`src/rtl/memory_arbiter_pkg.sv`:
```
// Shared types for the two-port cache refill arbiter.
package memory_arbiter_pkg;

  // Arbiter FSM: idle, or holding the memory port for one requester.
  typedef enum logic [1:0] {
    ARB_IDLE,
    ARB_GRANT_I,
    ARB_GRANT_D
  } arb_state_t;

  // Identifies a requester; also used to remember the last winner.
  typedef enum logic {
    REQ_I,
    REQ_D
  } arb_req_t;

endpackage

```
`src/rtl/memory_arbiter_if.sv`:
```
// Cache-line memory bundle shared by the cache controllers and backing memory.
// Handshake: a master raises valid with addr/write/wr_data and holds them
// stable until the cycle where valid && ready; ready is a one-cycle
// completion pulse and rd_data is meaningful only in a read's completion cycle.
interface memory_interface #(
  parameter int ADDR_SIZE       = 32,
  parameter int CACHE_LINE_SIZE = 256
);
  logic [ADDR_SIZE-1:0]       addr;
  logic [CACHE_LINE_SIZE-1:0] rd_data;
  logic [CACHE_LINE_SIZE-1:0] wr_data;
  logic                       write;
  logic                       valid;
  logic                       ready;

  modport master (output addr, wr_data, write, valid, input rd_data, ready);
  modport slave  (input addr, wr_data, write, valid, output rd_data, ready);
endinterface

```
`src/rtl/memory_arbiter_rr_pick2.sv`:
```
// Combinational 2-way round-robin pick. req_i[0] is the I port, req_i[1] the
// D port; on a tie the port not named by last_i wins.
module rr_pick2
  import memory_arbiter_pkg::*;
(
  input  logic [1:0] req_i,
  input  arb_req_t   last_i,
  output logic       gnt_valid_o,
  output arb_req_t   gnt_o
);

  // Pick the single requester, or alternate against last_i on a tie.
  always_comb begin
    gnt_valid_o = |req_i;
    gnt_o       = REQ_I;
    case (req_i)
      2'b01:   gnt_o = REQ_I;
      2'b10:   gnt_o = REQ_D;
      2'b11:   gnt_o = (last_i == REQ_I) ? REQ_D : REQ_I;
      default: gnt_o = REQ_I;
    endcase
  end

endmodule

```
`src/rtl/memory_arbiter.sv`:
```
// Shares one backing-memory port between the icache and dcache refill ports.
// Grants are registered and held for exactly one transaction; after each
// completion the arbiter spends one cycle in ARB_IDLE so the mux select never
// switches while a grant is live. Requests, addresses and data pass unmodified.
module memory_arbiter
  import memory_arbiter_pkg::*;
(
  input  logic           clk_i,
  input  logic           reset_i,
  memory_interface.slave  icache_mem,
  memory_interface.slave  dcache_mem,
  memory_interface.master mem,
  output arb_state_t     state_o,
  output arb_req_t       last_grant_o
);

  arb_state_t state, state_nx;
  arb_req_t   last_grant, last_grant_nx;
  logic       gnt_valid;
  arb_req_t   gnt;

  rr_pick2 u_pick (
    .req_i       ({dcache_mem.valid, icache_mem.valid}),
    .last_i      (last_grant),
    .gnt_valid_o (gnt_valid),
    .gnt_o       (gnt)
  );

  // State and round-robin pointer registers; reset forces idle with I as last.
  always_ff @(posedge clk_i) begin
    if (reset_i) begin
      state      <= ARB_IDLE;
      last_grant <= REQ_I;
    end else begin
      state      <= state_nx;
      last_grant <= last_grant_nx;
    end
  end

  // Next-state: grant from idle, return to idle once the granted port completes.
  always_comb begin
    state_nx      = state;
    last_grant_nx = last_grant;
    case (state)
      ARB_IDLE: begin
        if (gnt_valid) begin
          state_nx      = (gnt == REQ_I) ? ARB_GRANT_I : ARB_GRANT_D;
          last_grant_nx = gnt;
        end
      end
      ARB_GRANT_I: if (icache_mem.valid && mem.ready) state_nx = ARB_IDLE;
      ARB_GRANT_D: if (dcache_mem.valid && mem.ready) state_nx = ARB_IDLE;
      default:     state_nx = ARB_IDLE;
    endcase
  end

  // Forwarding mux: only the granted port reaches memory; idle drives zeros
  // and swallows any stray mem.ready.
  always_comb begin
    mem.valid        = 1'b0;
    mem.write        = 1'b0;
    mem.addr         = '0;
    mem.wr_data      = '0;
    icache_mem.ready = 1'b0;
    dcache_mem.ready = 1'b0;
    case (state)
      ARB_GRANT_I: begin
        mem.valid        = icache_mem.valid;
        mem.write        = icache_mem.write;
        mem.addr         = icache_mem.addr;
        mem.wr_data      = icache_mem.wr_data;
        icache_mem.ready = mem.ready;
      end
      ARB_GRANT_D: begin
        mem.valid        = dcache_mem.valid;
        mem.write        = dcache_mem.write;
        mem.addr         = dcache_mem.addr;
        mem.wr_data      = dcache_mem.wr_data;
        dcache_mem.ready = mem.ready;
      end
      default: ;
    endcase
  end

  // Read data fans out to both ports; per-port ready qualifies it.
  assign icache_mem.rd_data = mem.rd_data;
  assign dcache_mem.rd_data = mem.rd_data;

  assign state_o      = state;
  assign last_grant_o = last_grant;

endmodule

```
`src/flat_wrapper.sv`:
```
// flat-port wrapper written by rule: the top's interface ports become plain ports
module memory_arbiter_flat import memory_arbiter_pkg::*;
  (clk_i, reset_i, state_o, last_grant_o, icache_mem_addr, icache_mem_wr_data, icache_mem_write, icache_mem_valid, icache_mem_rd_data, icache_mem_ready, dcache_mem_addr, dcache_mem_wr_data, dcache_mem_write, dcache_mem_valid, dcache_mem_rd_data, dcache_mem_ready, mem_addr, mem_wr_data, mem_write, mem_valid, mem_rd_data, mem_ready);
  memory_interface #(.ADDR_SIZE((32)), .CACHE_LINE_SIZE((256))) icache_mem_i ();
  memory_interface #(.ADDR_SIZE((32)), .CACHE_LINE_SIZE((256))) dcache_mem_i ();
  memory_interface #(.ADDR_SIZE((32)), .CACHE_LINE_SIZE((256))) mem_i ();
  input  logic clk_i;
  input  logic reset_i;
  output arb_state_t state_o;
  output arb_req_t last_grant_o;
  input wire logic [$bits(icache_mem_i.addr)-1:0] icache_mem_addr;
  input wire logic [$bits(icache_mem_i.wr_data)-1:0] icache_mem_wr_data;
  input wire logic [$bits(icache_mem_i.write)-1:0] icache_mem_write;
  input wire logic [$bits(icache_mem_i.valid)-1:0] icache_mem_valid;
  output wire logic [$bits(icache_mem_i.rd_data)-1:0] icache_mem_rd_data;
  output wire logic [$bits(icache_mem_i.ready)-1:0] icache_mem_ready;
  input wire logic [$bits(dcache_mem_i.addr)-1:0] dcache_mem_addr;
  input wire logic [$bits(dcache_mem_i.wr_data)-1:0] dcache_mem_wr_data;
  input wire logic [$bits(dcache_mem_i.write)-1:0] dcache_mem_write;
  input wire logic [$bits(dcache_mem_i.valid)-1:0] dcache_mem_valid;
  output wire logic [$bits(dcache_mem_i.rd_data)-1:0] dcache_mem_rd_data;
  output wire logic [$bits(dcache_mem_i.ready)-1:0] dcache_mem_ready;
  output wire logic [$bits(mem_i.addr)-1:0] mem_addr;
  output wire logic [$bits(mem_i.wr_data)-1:0] mem_wr_data;
  output wire logic [$bits(mem_i.write)-1:0] mem_write;
  output wire logic [$bits(mem_i.valid)-1:0] mem_valid;
  input wire logic [$bits(mem_i.rd_data)-1:0] mem_rd_data;
  input wire logic [$bits(mem_i.ready)-1:0] mem_ready;
  assign icache_mem_i.addr = icache_mem_addr;
  assign icache_mem_i.wr_data = icache_mem_wr_data;
  assign icache_mem_i.write = icache_mem_write;
  assign icache_mem_i.valid = icache_mem_valid;
  assign icache_mem_rd_data = icache_mem_i.rd_data;
  assign icache_mem_ready = icache_mem_i.ready;
  assign dcache_mem_i.addr = dcache_mem_addr;
  assign dcache_mem_i.wr_data = dcache_mem_wr_data;
  assign dcache_mem_i.write = dcache_mem_write;
  assign dcache_mem_i.valid = dcache_mem_valid;
  assign dcache_mem_rd_data = dcache_mem_i.rd_data;
  assign dcache_mem_ready = dcache_mem_i.ready;
  assign mem_addr = mem_i.addr;
  assign mem_wr_data = mem_i.wr_data;
  assign mem_write = mem_i.write;
  assign mem_valid = mem_i.valid;
  assign mem_i.rd_data = mem_rd_data;
  assign mem_i.ready = mem_ready;
  memory_arbiter u_core (.clk_i(clk_i), .reset_i(reset_i), .icache_mem(icache_mem_i), .dcache_mem(dcache_mem_i), .mem(mem_i), .state_o(state_o), .last_grant_o(last_grant_o));
endmodule
```
`config.mk`:
```
export PLATFORM = ihp-sg13g2
export DESIGN_NAME = memory_arbiter_flat
export DESIGN_NICKNAME = d
export VERILOG_FILES = /design/src/rtl/memory_arbiter_pkg.sv /design/src/rtl/memory_arbiter_if.sv /design/src/rtl/memory_arbiter_rr_pick2.sv /design/src/rtl/memory_arbiter.sv /design/src/flat_wrapper.sv
export SDC_FILE = /design/constraint.sdc
export NUM_CORES = 1
export LEC_CHECK = 0
export BUFFER_PORTS_ARGS = -buffer_cell sg13g2_buf_4
export CAP_MARGIN = 10
export CORE_AREA = 18 18 544 547
export CTS_BUF_LIST = sg13g2_buf_8 sg13g2_buf_16
export DETAILED_ROUTE_END_ITERATION = 8
export DIE_AREA = 0 0 562 565
export HOLD_SLACK_MARGIN = 0.1
export MAX_ROUTING_LAYER = Metal4
export PLACE_DENSITY = 0.3
export SYNTH_ARGS = -nofsm -noshare
export SYNTH_HDL_FRONTEND = slang
export SYNTH_SLANG_ARGS = --single-unit
```
`constraint.sdc`:
```
create_clock -name clk_i -period 1.2 [get_ports clk_i]
set_input_delay 0.36 -clock clk_i [delete_from_list [all_inputs] [get_ports clk_i]]
set_output_delay 0.36 -clock clk_i [all_outputs]
set_load 0.01 [all_outputs]
```
==> metrics.csv, run 1 <==
stage,metric,value,unit
run_status,status,"finished, violations left",
run_status,violated checks,setup timing,
die,Die Ht,565,um
pwr,sw frac,40.5,%
yosys,Yosys Warn Count,1,
clock_network,Hold Buf Count CTS,0,
clock_network,clk root buf,buf_16,
yosys,Syn Area/Cell,8.68,um^2
yosys,Yosys top cell area share,36.0,%
pwr,cell internal pwr,5.85,mW
yosys,Mapped Cells,1195,
timing,relative slew slack,86.6,%
pwr,Reg power frac,1.6,%
pwr,net switching power,3.99,mW
clock_network,worst-skew pair later-pin latency,0.13,ns
setup_path,flop-to-flop setup slack,-0.15,ns
setup_path,CP Cell Sequence,buf_2 -> nor2b_2 -> buf_8 -> buf_16 -> buf_16 -> buf_2 -> a22oi_1 -> buf_2 -> inv_1 -> buf_4,
finish,Finished Layout Cells,1718,
die,die width,562,um
timing,Slew Limit Fails,0,
die,I/O Pins,1646,
pwr,Clk pwr share,5.3,%
timing,RSZ-0062 raised after global routing,yes,
timing,Worst-Margin Slew,0.336,ns
routing,DR vias,10354,
timing,Fin Setup TNS,-82.21,ns
finish,share of layout cells above drive strength 1,64.7,%
global_route,vias in the first global route,11284,
die,well tap count,0,
setup_path,WP data arrival,1.25,ns
setup_path,Setup crit start kind,flop,
clock_network,H-Tree Depth,1,
routing,Remaining DRCs,0,
finish,Post-Route Utilization,9.06,%
job,Max Cap Viol,0,
placed_design,RD Place Congestion,0.841,
yosys,top post-synthesis cells by area,"buf_1 36%, a22oi_1 31%, inv_1 15%",
clock_network,CTS tree,built,
routing,first-pass detailed-route iteration total,4,
global_route,global route total overflow,0,
timing,post-layout minimum cycle time,1.61,ns
die,total die area,318000,um^2
pwr,Peak VDD IR,4380,uV
clock_network,CTS buffer count,3,
setup_path,crit-path most repeated cell,buf_2,
yosys,Synth Register Bits,3,
setup_path,worst path buffer plus inverter count,8,
clock_network,Worst-path clk slew,0.02,ns
finish,Area Overhead vs Synth,141,%
routing,Initial DRC Count,687,
clock_network,clk buf depth,2,
global_route,GRT Total Usage,11.1,%
hold_path,Min-Delay Endpoint,u_core.last_grant_o,
routing,total detailed-routing wirelength,206,mm
setup_path,Crit. End Element,primary output,
global_route,initial antenna violation count,17,
timing,Setup Viol. Count Final,294,
pwr,PwrDens,394,nW/um^2
clock_network,clock sinks,3,
routing,post-DR wirelength/cell,120,um
setup_path,CP max FO,7,
timing,period utilization,134,%
yosys,ys flop type,dfrbpq_1,
yosys,sequential element share of the synthesized area,1.42,%
yosys,Commonest cells post-synth,"514 x buf_1, 292 x a22oi_1, 292 x inv_1",
setup_path,R2R Path Start,u_core.state_o[0],
finish,nets@finish,2541,
setup_path,reg2reg path depth,8,
yosys,"Cell Area, Synth",10400,um^2
setup_path,reg-to-reg endpoint,u_core.state_o[0],
timing,Max Clock Skew,0.00359,ns
routing,Vias/cell,6.03,
yosys,area reported by Yosys stat,10400,um^2
timing,fmax,0.622,GHz
yosys,most numerous cell in the Yosys netlist,buf_1,
global_route,largest net degree at the start of global routing,9,
die,Initial Util,3.76,%
setup_path,Crit path max-delay family,buffers and inverters,
setup_path,"slowest stage cell, crit path",a22oi_1,
timing,max-fanout violation count,0,
setup_path,"slowest stage delay, CP",0.19,ns
pwr,Comb pwr share,93.1,%
timing,min setup slack post-route,-0.407,ns
pwr,Pleak,16000,nW
placed_design,Post-DP HPWL,197,mm
die,Core Area,276000,um^2
hold_path,HP Class,flop to flop,
placed_design,DP Cell Count,1652,
placed_design,I/O Buffers,877,
yosys,biggest area consumer among synthesized cells,buf_1,
hold_path,hold_sp,u_core.last_grant_o,
setup_path,"Data required, critical path",0.84,ns
die,Row Count,139,
timing,Hold Fails Final Rpt,0,
global_route,global-route wire length before repair,236,mm
setup_path,critical path class,flop to primary output,
hold_path,hold-critical path depth,2,
routing,Routed Antenna Nets,0,
yosys,Yosys cell types,20,
==> power by group through the flow <==
| stage | sequential (mW) | clock (mW) | combinational, mW |
|---|---|---|---|
| finish | 0.162 | 0.521 | 9.17 |
| global route | 0.163 | 0.554 | 9.83 |
| CTS | 0.162 | 0.535 | 8.75 |
| detailed placement | 0.162 | 0 | 7.05 |
| global placement | 0.162 | 0 | 7.06 |
| floorplan | 0.164 | 0 | 2.64 |
==> per-stage QoR <==
step | power (mW) | setup WS (ns) | hold WS, ns | cell area (um^2)
finish | 9.85 | -0.407 | 0.346 | 25000
global route | 10.5 | -0.551 | 0.327 | 25000
CTS | 9.45 | -0.494 | 0.329 | 23600
detailed placement | 7.21 | -0.627 | 0.344 | 20100
global placement | 7.22 | -0.361 | 0.339 | 20100
floorplan | 2.80 | 0.0490 | 0.323 | 10400
==> cell families after synthesis <==
kind of cell | count (synthesis) | synth area share [%]
AO/OA/AOI/OAI | 300 | 31.4
buffers and inverters | 874 | 65.6
flip-flops | 3 | 1.42
other | 1 | 0.0700
AND/OR/NAND/NOR | 17 | 1.49
==> timing repair <==
item / CTS / global route
hold endpoints to repair: 0 / 0
endpoints found under the setup margin: 296 / 296
pin swaps: 176 / 99
setup buffers: 37 / 19
resized for setup: 317 / 157
==> layout by cell type, fill, tap and decap left out, types with 2 or more instances in the layout <==
cell type / n
buf_4: 690
a22oi_1: 292
buf_8: 257
inv_1: 241
buf_16: 66
inv_2: 51
buf_1: 40
buf_2: 32
antennanp: 17
nor2b_1: 3
and2_1: 3
nand2_1: 3
nand2b_1: 3
o21ai_1: 3
tiehi: 3
nor2b_2: 2
a21o_1: 2
a221oi_1: 2
dfrbpq_1: 2
==> worst max-delay path by stage <==
stage,to,depth (start not counted),start,slack [ns]
after floorplan,mem_wr_data[166],7,u_core.state_o[0],0.05
after global placement,mem_wr_data[90],9,u_core.state_o[0],-0.36
after detailed placement,mem_addr[15],10,u_core.state_o[0],-0.63
after CTS,mem_wr_data[99],8,u_core.state_o[1],-0.49
after global routing,mem_wr_data[99],8,u_core.state_o[1],-0.55
final,mem_wr_data[87],10,u_core.state_o[0],-0.41
==> registers in the layout, indices dropped and copies added, names as in the netlist <==
register,cells
u_core.state_o,2
u_core.last_grant_o,1
==> worst reg2reg max path, stage delays in order, from the launching register on <==
cell	delay, ns
dfrbpq_1	0.18
nor2b_2	0.15
buf_8	0.11
buf_16	0.08
buf_1	0.10
buf_8	0.08
a22oi_1	0.07
a221oi_1	0.27
buf_4	0.20
==> final cells by class <==
class                      count  area (um^2)
antenna                       17         92.5
timing repair buffer        1082        19500
multi-input combinational    317         3430
sequential                     3          149
tie                            3         21.8
clock buffer                   3          136
inverter                     292         1690
clock inverter                 1         5.44
fill                       21087       251000
==> metal layers <==
metal   up-vias  track usage [%]  wire length [um]
Metal2     5685             15.2             87000
Metal4        0            0.264              2440
Metal3      313             16.5            116000
Metal5        -                -                 0
Metal1     4356                -                 -
No activity file was read; power rests on OpenSTA's default activity.
==> run 2: changes to the inputs <==
--- a/config.mk
+++ b/config.mk
@@ -7,13 +7,16 @@
 export LEC_CHECK = 0
 export BUFFER_PORTS_ARGS = -buffer_cell sg13g2_buf_4
 export CAP_MARGIN = 10
-export CORE_AREA = 18 18 544 547
+export CELL_PAD_IN_SITES_DETAIL_PLACEMENT = 0
+export CELL_PAD_IN_SITES_GLOBAL_PLACEMENT = 1
+export CORE_AREA = 20 20 537 540
 export CTS_BUF_LIST = sg13g2_buf_8 sg13g2_buf_16
 export DETAILED_ROUTE_END_ITERATION = 8
-export DIE_AREA = 0 0 562 565
+export DIE_AREA = 0 0 557 560
 export HOLD_SLACK_MARGIN = 0.1
 export MAX_ROUTING_LAYER = Metal4
-export PLACE_DENSITY = 0.3
+export PLACE_DENSITY = 0.34
+export SLEW_MARGIN = 0
 export SYNTH_ARGS = -nofsm -noshare
 export SYNTH_HDL_FRONTEND = slang
 export SYNTH_SLANG_ARGS = --single-unit
==> run 2 against run 1 <==
- the flow still finishes with violations (setup timing)
- routed wire length fell by 7.7%
- first-iteration DRC count is 7.4% lower
- worst setup slack better by 0.069 ns
- fmax rose by 4.5%
- utilization is 0.59 points higher
- non-clock buffer count shrank 16
- clock power shrank 13%
- hold slack better by 0.013 ns
- critical path type unchanged
==> metrics.csv, run 2 (synthesized netlist as in run 1, its figures left out) <==
stage,metric,value,unit
setup_path,flop-to-flop setup slack,0.09,ns
setup_path,critical path class,flop to primary output,
die,Initial Util,3.91,%
setup_path,CP max FO,7,
timing,Worst-Margin Slew,0.327,ns
placed_design,I/O Buffers,877,
clock_network,H-Tree Depth,1,
setup_path,reg-to-reg endpoint,u_core.state_o[0],
routing,DR vias,9745,
setup_path,reg2reg path depth,7,
routing,Remaining DRCs,0,
pwr,Peak VDD IR,5770,uV
clock_network,worst-skew pair later-pin latency,0.13,ns
global_route,GRT Total Usage,10.4,%
setup_path,WP data arrival,1.18,ns
finish,share of layout cells above drive strength 1,65.4,%
timing,Max Clock Skew,0.00129,ns
setup_path,CP Capture Point,mem_wr_data[198],
clock_network,CTS buffer count,3,
finish,Post-Route Utilization,9.65,%
routing,post-DR wirelength/cell,111,um
routing,Initial DRC Count,636,
global_route,global-route wire length before repair,217,mm
timing,max-fanout violation count,0,
clock_network,clk buf depth,2,
routing,total detailed-routing wirelength,190,mm
timing,relative slew slack,87.0,%
routing,Vias/cell,5.72,
timing,Setup Viol. Count Final,292,
finish,"commonest non-fill, non-tap cells in the layout","678 x buf_4, 292 x a22oi_1, 266 x buf_8",
clock_network,Worst-path clk slew,0.02,ns
finish,FF+latch area,151,um^2
global_route,largest net degree at the start of global routing,9,
die,total die area,312000,um^2
die,well tap count,0,
run_status,violated checks,setup timing,
timing,Hold Fails Final Rpt,0,
setup_path,Crit. End Element,primary output,
pwr,Pleak,15300,nW
routing,Routed Antenna Nets,0,
placed_design,Post-DP HPWL,182,mm
timing,min setup slack post-route,-0.338,ns
setup_path,"Data required, critical path",0.84,ns
run_status,status,"finished, violations left",
global_route,vias in the first global route,10919,
finish,Filler cells,20237,
die,Row Count,136,
die,die width,557,um
global_route,initial antenna violation count,20,
routing,first-pass detailed-route iteration total,4,
job,Max Cap Viol,0,
finish,"commonest non-fill, non-tap cell in the layout",buf_4,
timing,Hold WS,0.359,ns
timing,RSZ-0062 raised after global routing,yes,
clock_network,clk root buf,buf_16,
finish,area of the multi-input gates,3420,um^2
finish,nets@finish,2525,
global_route,global route total overflow,0,
pwr,PwrDens,382,nW/um^2
die,Core Area,266000,um^2
finish,max reg flops,2,
setup_path,worst setup path startpoint,u_core.state_o[0],
hold_path,HP Class,flop to flop,
setup_path,R2R Path Start,u_core.state_o[0],
timing,post-layout minimum cycle time,1.54,ns
timing,Slew Limit Fails,0,
clock_network,clock sinks,3,
timing,fmax,0.650,GHz
die,Die Ht,560,um
die,I/O Pins,1646,
setup_path,Setup crit start kind,flop,
timing,period utilization,128,%
finish,Area Overhead vs Synth,147,%
clock_network,CTS tree,built,
placed_design,RD Place Congestion,0.818,
pwr,total power,9.80,mW
==> run 2: cell types whose count changed in the layout (fill, tap and decap cells not counted), sizes merged <==
cell	before	now
buf	1085	1069
antennanp	17	20
==> run 2: worst min-delay path by stage <==
stage / from / to / slack, ns / cells after the start
floorplan: u_core.last_grant_o / u_core.last_grant_o / 0.32 / 2
global placement: u_core.last_grant_o / u_core.last_grant_o / 0.37 / 2
detailed placement: u_core.last_grant_o / u_core.last_grant_o / 0.36 / 2
CTS: reset_i / u_core.last_grant_o / 0.32 / 2
global route: reset_i / u_core.last_grant_o / 0.32 / 2
finish: u_core.last_grant_o / u_core.last_grant_o / 0.36 / 2
==> run 2: worst max-delay path: stages, from the launching register on <==
cell	delay, ns
dfrbpq_2	0.19
nor2b_2	0.15
buf_8	0.14
buf_16	0.09
buf_16	0.07
buf_16	0.07
a22oi_1	0.15
inv_1	0.09
buf_8	0.09
==> run 2: metal layers <==
metal | vias to the layer above | routed length (um) | GRT usage (%)
Metal1 | 4341 | - | -
Metal2 | 5166 | 78300 | 13.7
Metal3 | 238 | 109000 | 15.7
Metal4 | 0 | 2550 | 0.332
Metal5 | - | 0 | -
==> run 2: metrics by stage <==
stage	cells	setup slack, ns	area [um^2]	setup TNS, ns
2_1_floorplan	1197	0.0490	10400	0
3_3_place_gp	1636	-0.464	19900	-59.42
3_5_place_dp	1636	-0.483	19900	-64.74
4_1_cts	1664	-0.460	23600	-105.94
5_1_grt	1705	-0.499	25600	-119.20
6_report	1705	-0.338	25600	-70.12
==> run 2: area by class of cell <==
cell class	count	area share, %
tie cells	3	0.0850
clock buffers	3	0.531
clock inverters	1	0.0212
repair buffers	1066	78.3
diodes	20	0.425
inverters	292	6.66
flip-flops and latches	3	0.588
multi-input cells	317	13.4
==> run 2: timing repair <==
item	CTS	global route
hold buffers	0	0
gates resized for setup	358	193
setup buffers	30	30
pin swaps	189	131
endpoints found under the hold margin	0	0
endpoints found under the setup margin	294	294
==> run 2: power breakdown <==
group          switching (mW)  internal (mW)
registers             0.00846          0.156
logic                    3.63           5.55
clock network          0.0749          0.364
==> run 3: changes to the inputs <==
--- a/config.mk
+++ b/config.mk
@@ -16,6 +16,8 @@
 export HOLD_SLACK_MARGIN = 0.1
 export MAX_ROUTING_LAYER = Metal4
 export PLACE_DENSITY = 0.34
+export REMOVE_ABC_BUFFERS = 1
+export SETUP_SLACK_MARGIN = 0.02
 export SLEW_MARGIN = 0
 export SYNTH_ARGS = -nofsm -noshare
 export SYNTH_HDL_FRONTEND = slang
==> run 3 against run 2 <==
- the flow still finishes with violations (setup timing)
- sequential share of layout area is essentially flat
- cell count rose by 3.2%
- routed wire length rose by 73%
- global-route usage increased by 7.8 points
- highest routed layer unchanged
==> metrics.csv, run 3 (synthesized netlist as in run 1, its figures left out) <==
stage,metric,value,unit
clock_network,Worst-path clk slew,0.03,ns
job,Max Cap Viol,0,
die,Initial Util,3.91,%
routing,Vias/cell,6.15,
global_route,Metal4 GRT Util,1.55,%
setup_path,Setup crit start kind,flop,
pwr,Peak VDD IR,5290,uV
clock_network,H-Tree Depth,1,
global_route,grt Metal3 use,28.3,%
finish,"commonest non-fill, non-tap cells in the layout","654 x buf_4, 292 x a22oi_1, 292 x buf_8",
die,total die area,312000,um^2
setup_path,"slowest stage cell, crit path",dfrbpq_2,
timing,Hold Fails Final Rpt,0,
clock_network,clock sinks,3,
clock_network,CTS buffer count,3,
timing,period utilization,140,%
finish,"commonest non-fill, non-tap cell in the layout",buf_4,
clock_network,clk buf depth,2,
die,Die Ht,560,um
run_status,status,"finished, violations left",
setup_path,crit-path most repeated cell,buf_16,
timing,RSZ-0062 raised after global routing,yes,
routing,total detailed-routing wirelength,329,mm
finish,Post-Route Utilization,10.5,%
placed_design,RD Place Congestion,0.925,
global_route,global-route wire length before repair,359,mm
setup_path,CP max FO,7,
timing,post-layout minimum cycle time,1.67,ns
setup_path,critical path class,flop to primary output,
pwr,PwrDens,411,nW/um^2
run_status,violated checks,setup timing,
timing,fmax,0.597,GHz
setup_path,WP data arrival,1.31,ns
routing,Remaining DRCs,0,
placed_design,I/O Buffers,877,
global_route,vias in the first global route,11089,
finish,Finished Layout Cells,1759,
routing,post-DR wirelength/cell,187,um
placed_design,placed cell area,20100,um^2
clock_network,clk root buf,buf_16,
die,Core Area,266000,um^2
timing,Max Clock Skew,0.00781,ns
die,well tap count,0,
routing,DR vias,10820,
routing,first-pass detailed-route iteration total,5,
clock_network,Hold Buf Count CTS,0,
timing,Setup Viol. Count Final,294,
die,die width,557,um
global_route,largest net degree at the start of global routing,9,
die,Row Count,136,
clock_network,CTS tree,built,
finish,Area Overhead vs Synth,168,%
finish,fin area,27800,um^2
finish,area of the multi-input gates,3430,um^2
timing,relative slew slack,76.1,%
timing,Fin Setup TNS,-98.37,ns
timing,Slew Limit Fails,0,
setup_path,Crit. End Element,primary output,
pwr,total power,11.4,mW
finish,nets@finish,2599,
global_route,busiest metal layer after global routing,Metal3,
finish,FF+latch area,151,um^2
setup_path,CP Cell Sequence,nor2b_2 -> buf_2 -> buf_16 -> buf_16 -> buf_16 -> buf_16 -> buf_16 -> a22oi_1 -> inv_1 -> buf_8,
global_route,initial antenna violation count,1,
die,I/O Pins,1646,
routing,Initial DRC Count,966,
global_route,grt Metal2 use,22.1,%
timing,max-fanout violation count,0,
finish,Filler cells,20126,
finish,share of layout cells above drive strength 1,66.7,%
finish,max reg flops,2,
timing,min setup slack post-route,-0.474,ns
setup_path,"Data required, critical path",0.84,ns
global_route,global route total overflow,0,
clock_network,worst-skew pair later-pin latency,0.13,ns
finish,Ant. Diodes,0,
pwr,Pleak,15200,nW
setup_path,flop-to-flop setup slack,-0.39,ns
timing,Worst-Margin Slew,0.599,ns
routing,Routed Antenna Nets,0,
placed_design,DP Cell Count,1644,
global_route,GRT Total Usage,18.1,%
placed_design,Post-DP HPWL,301,mm
hold_path,HP Class,flop to flop,
setup_path,"slowest stage delay, CP",0.18,ns
==> run 3: cell types whose count changed in the layout (fill, tap and decap cells not counted), moves of 20 or more <==
cell	change
buf_16	+38
buf_1	+27
buf_8	+26
buf_4	-24
inv_1	-24
inv_2	+24
antennanp	-20
==> run 3: layout make-up <==
class | instances | area share (%)
Multi-Input combinational cell | 317 | 12.3
Inverter | 292 | 6.30
Clock inverter | 1 | 0.0196
Sequential cell | 3 | 0.541
Clock buffer | 3 | 0.489
Timing Repair Buffer | 1140 | 80.3
Tie cell | 3 | 0.0783
==> run 3: what timing repair did <==
action	4_1_cts	5_1_grt
pin swaps	194	170
setup buffers	84	55
gates resized for setup	458	251
cloned	0	0
setup endpoints to repair	296	296
==> run 3: layer usage <==
layer	part of all wire, %	vias to the layer above	routed length [um]
Metal1	-	4455	-
Metal2	37	5910	121000
Metal3	60	455	196000
Metal4	3.7	0	12200
Metal5	0	-	0
==> run 3: path summary, 6_finish.rpt <==
kind	from	end	depth (start not counted)
max	u_core.state_o[0]	mem_wr_data[87]	10
min	u_core.last_grant_o	u_core.last_grant_o	2
max reg2reg	u_core.state_o[0]	u_core.state_o[0]	9
min reg2reg	u_core.last_grant_o	u_core.last_grant_o	2
==> run 3: power by group <==
part / total, mW / internal (mW) / switching [mW]
combinational: 10.7 / 6.37 / 4.37
sequential: 0.164 / 0.156 / 0.00786
clock: 0.516 / 0.367 / 0.135
==> run 3: worst max-delay path, delay by kind of cell (launching register included) <==
family / cells / cell delay (ns)
buf+inv: 8 / 0.70
compound gates: 1 / 0.18
simple gates: 1 / 0.09
flops: 1 / 0.18
==> run 3: through the flow <==
stage	worst slack (ns)	hold WS, ns
2_1_floorplan	-2.72	0.323
3_3_place_gp	-0.696	0.344
3_5_place_dp	-0.655	0.340
4_1_cts	-0.540	0.346
5_1_grt	-0.580	0.361
6_report	-0.474	0.348
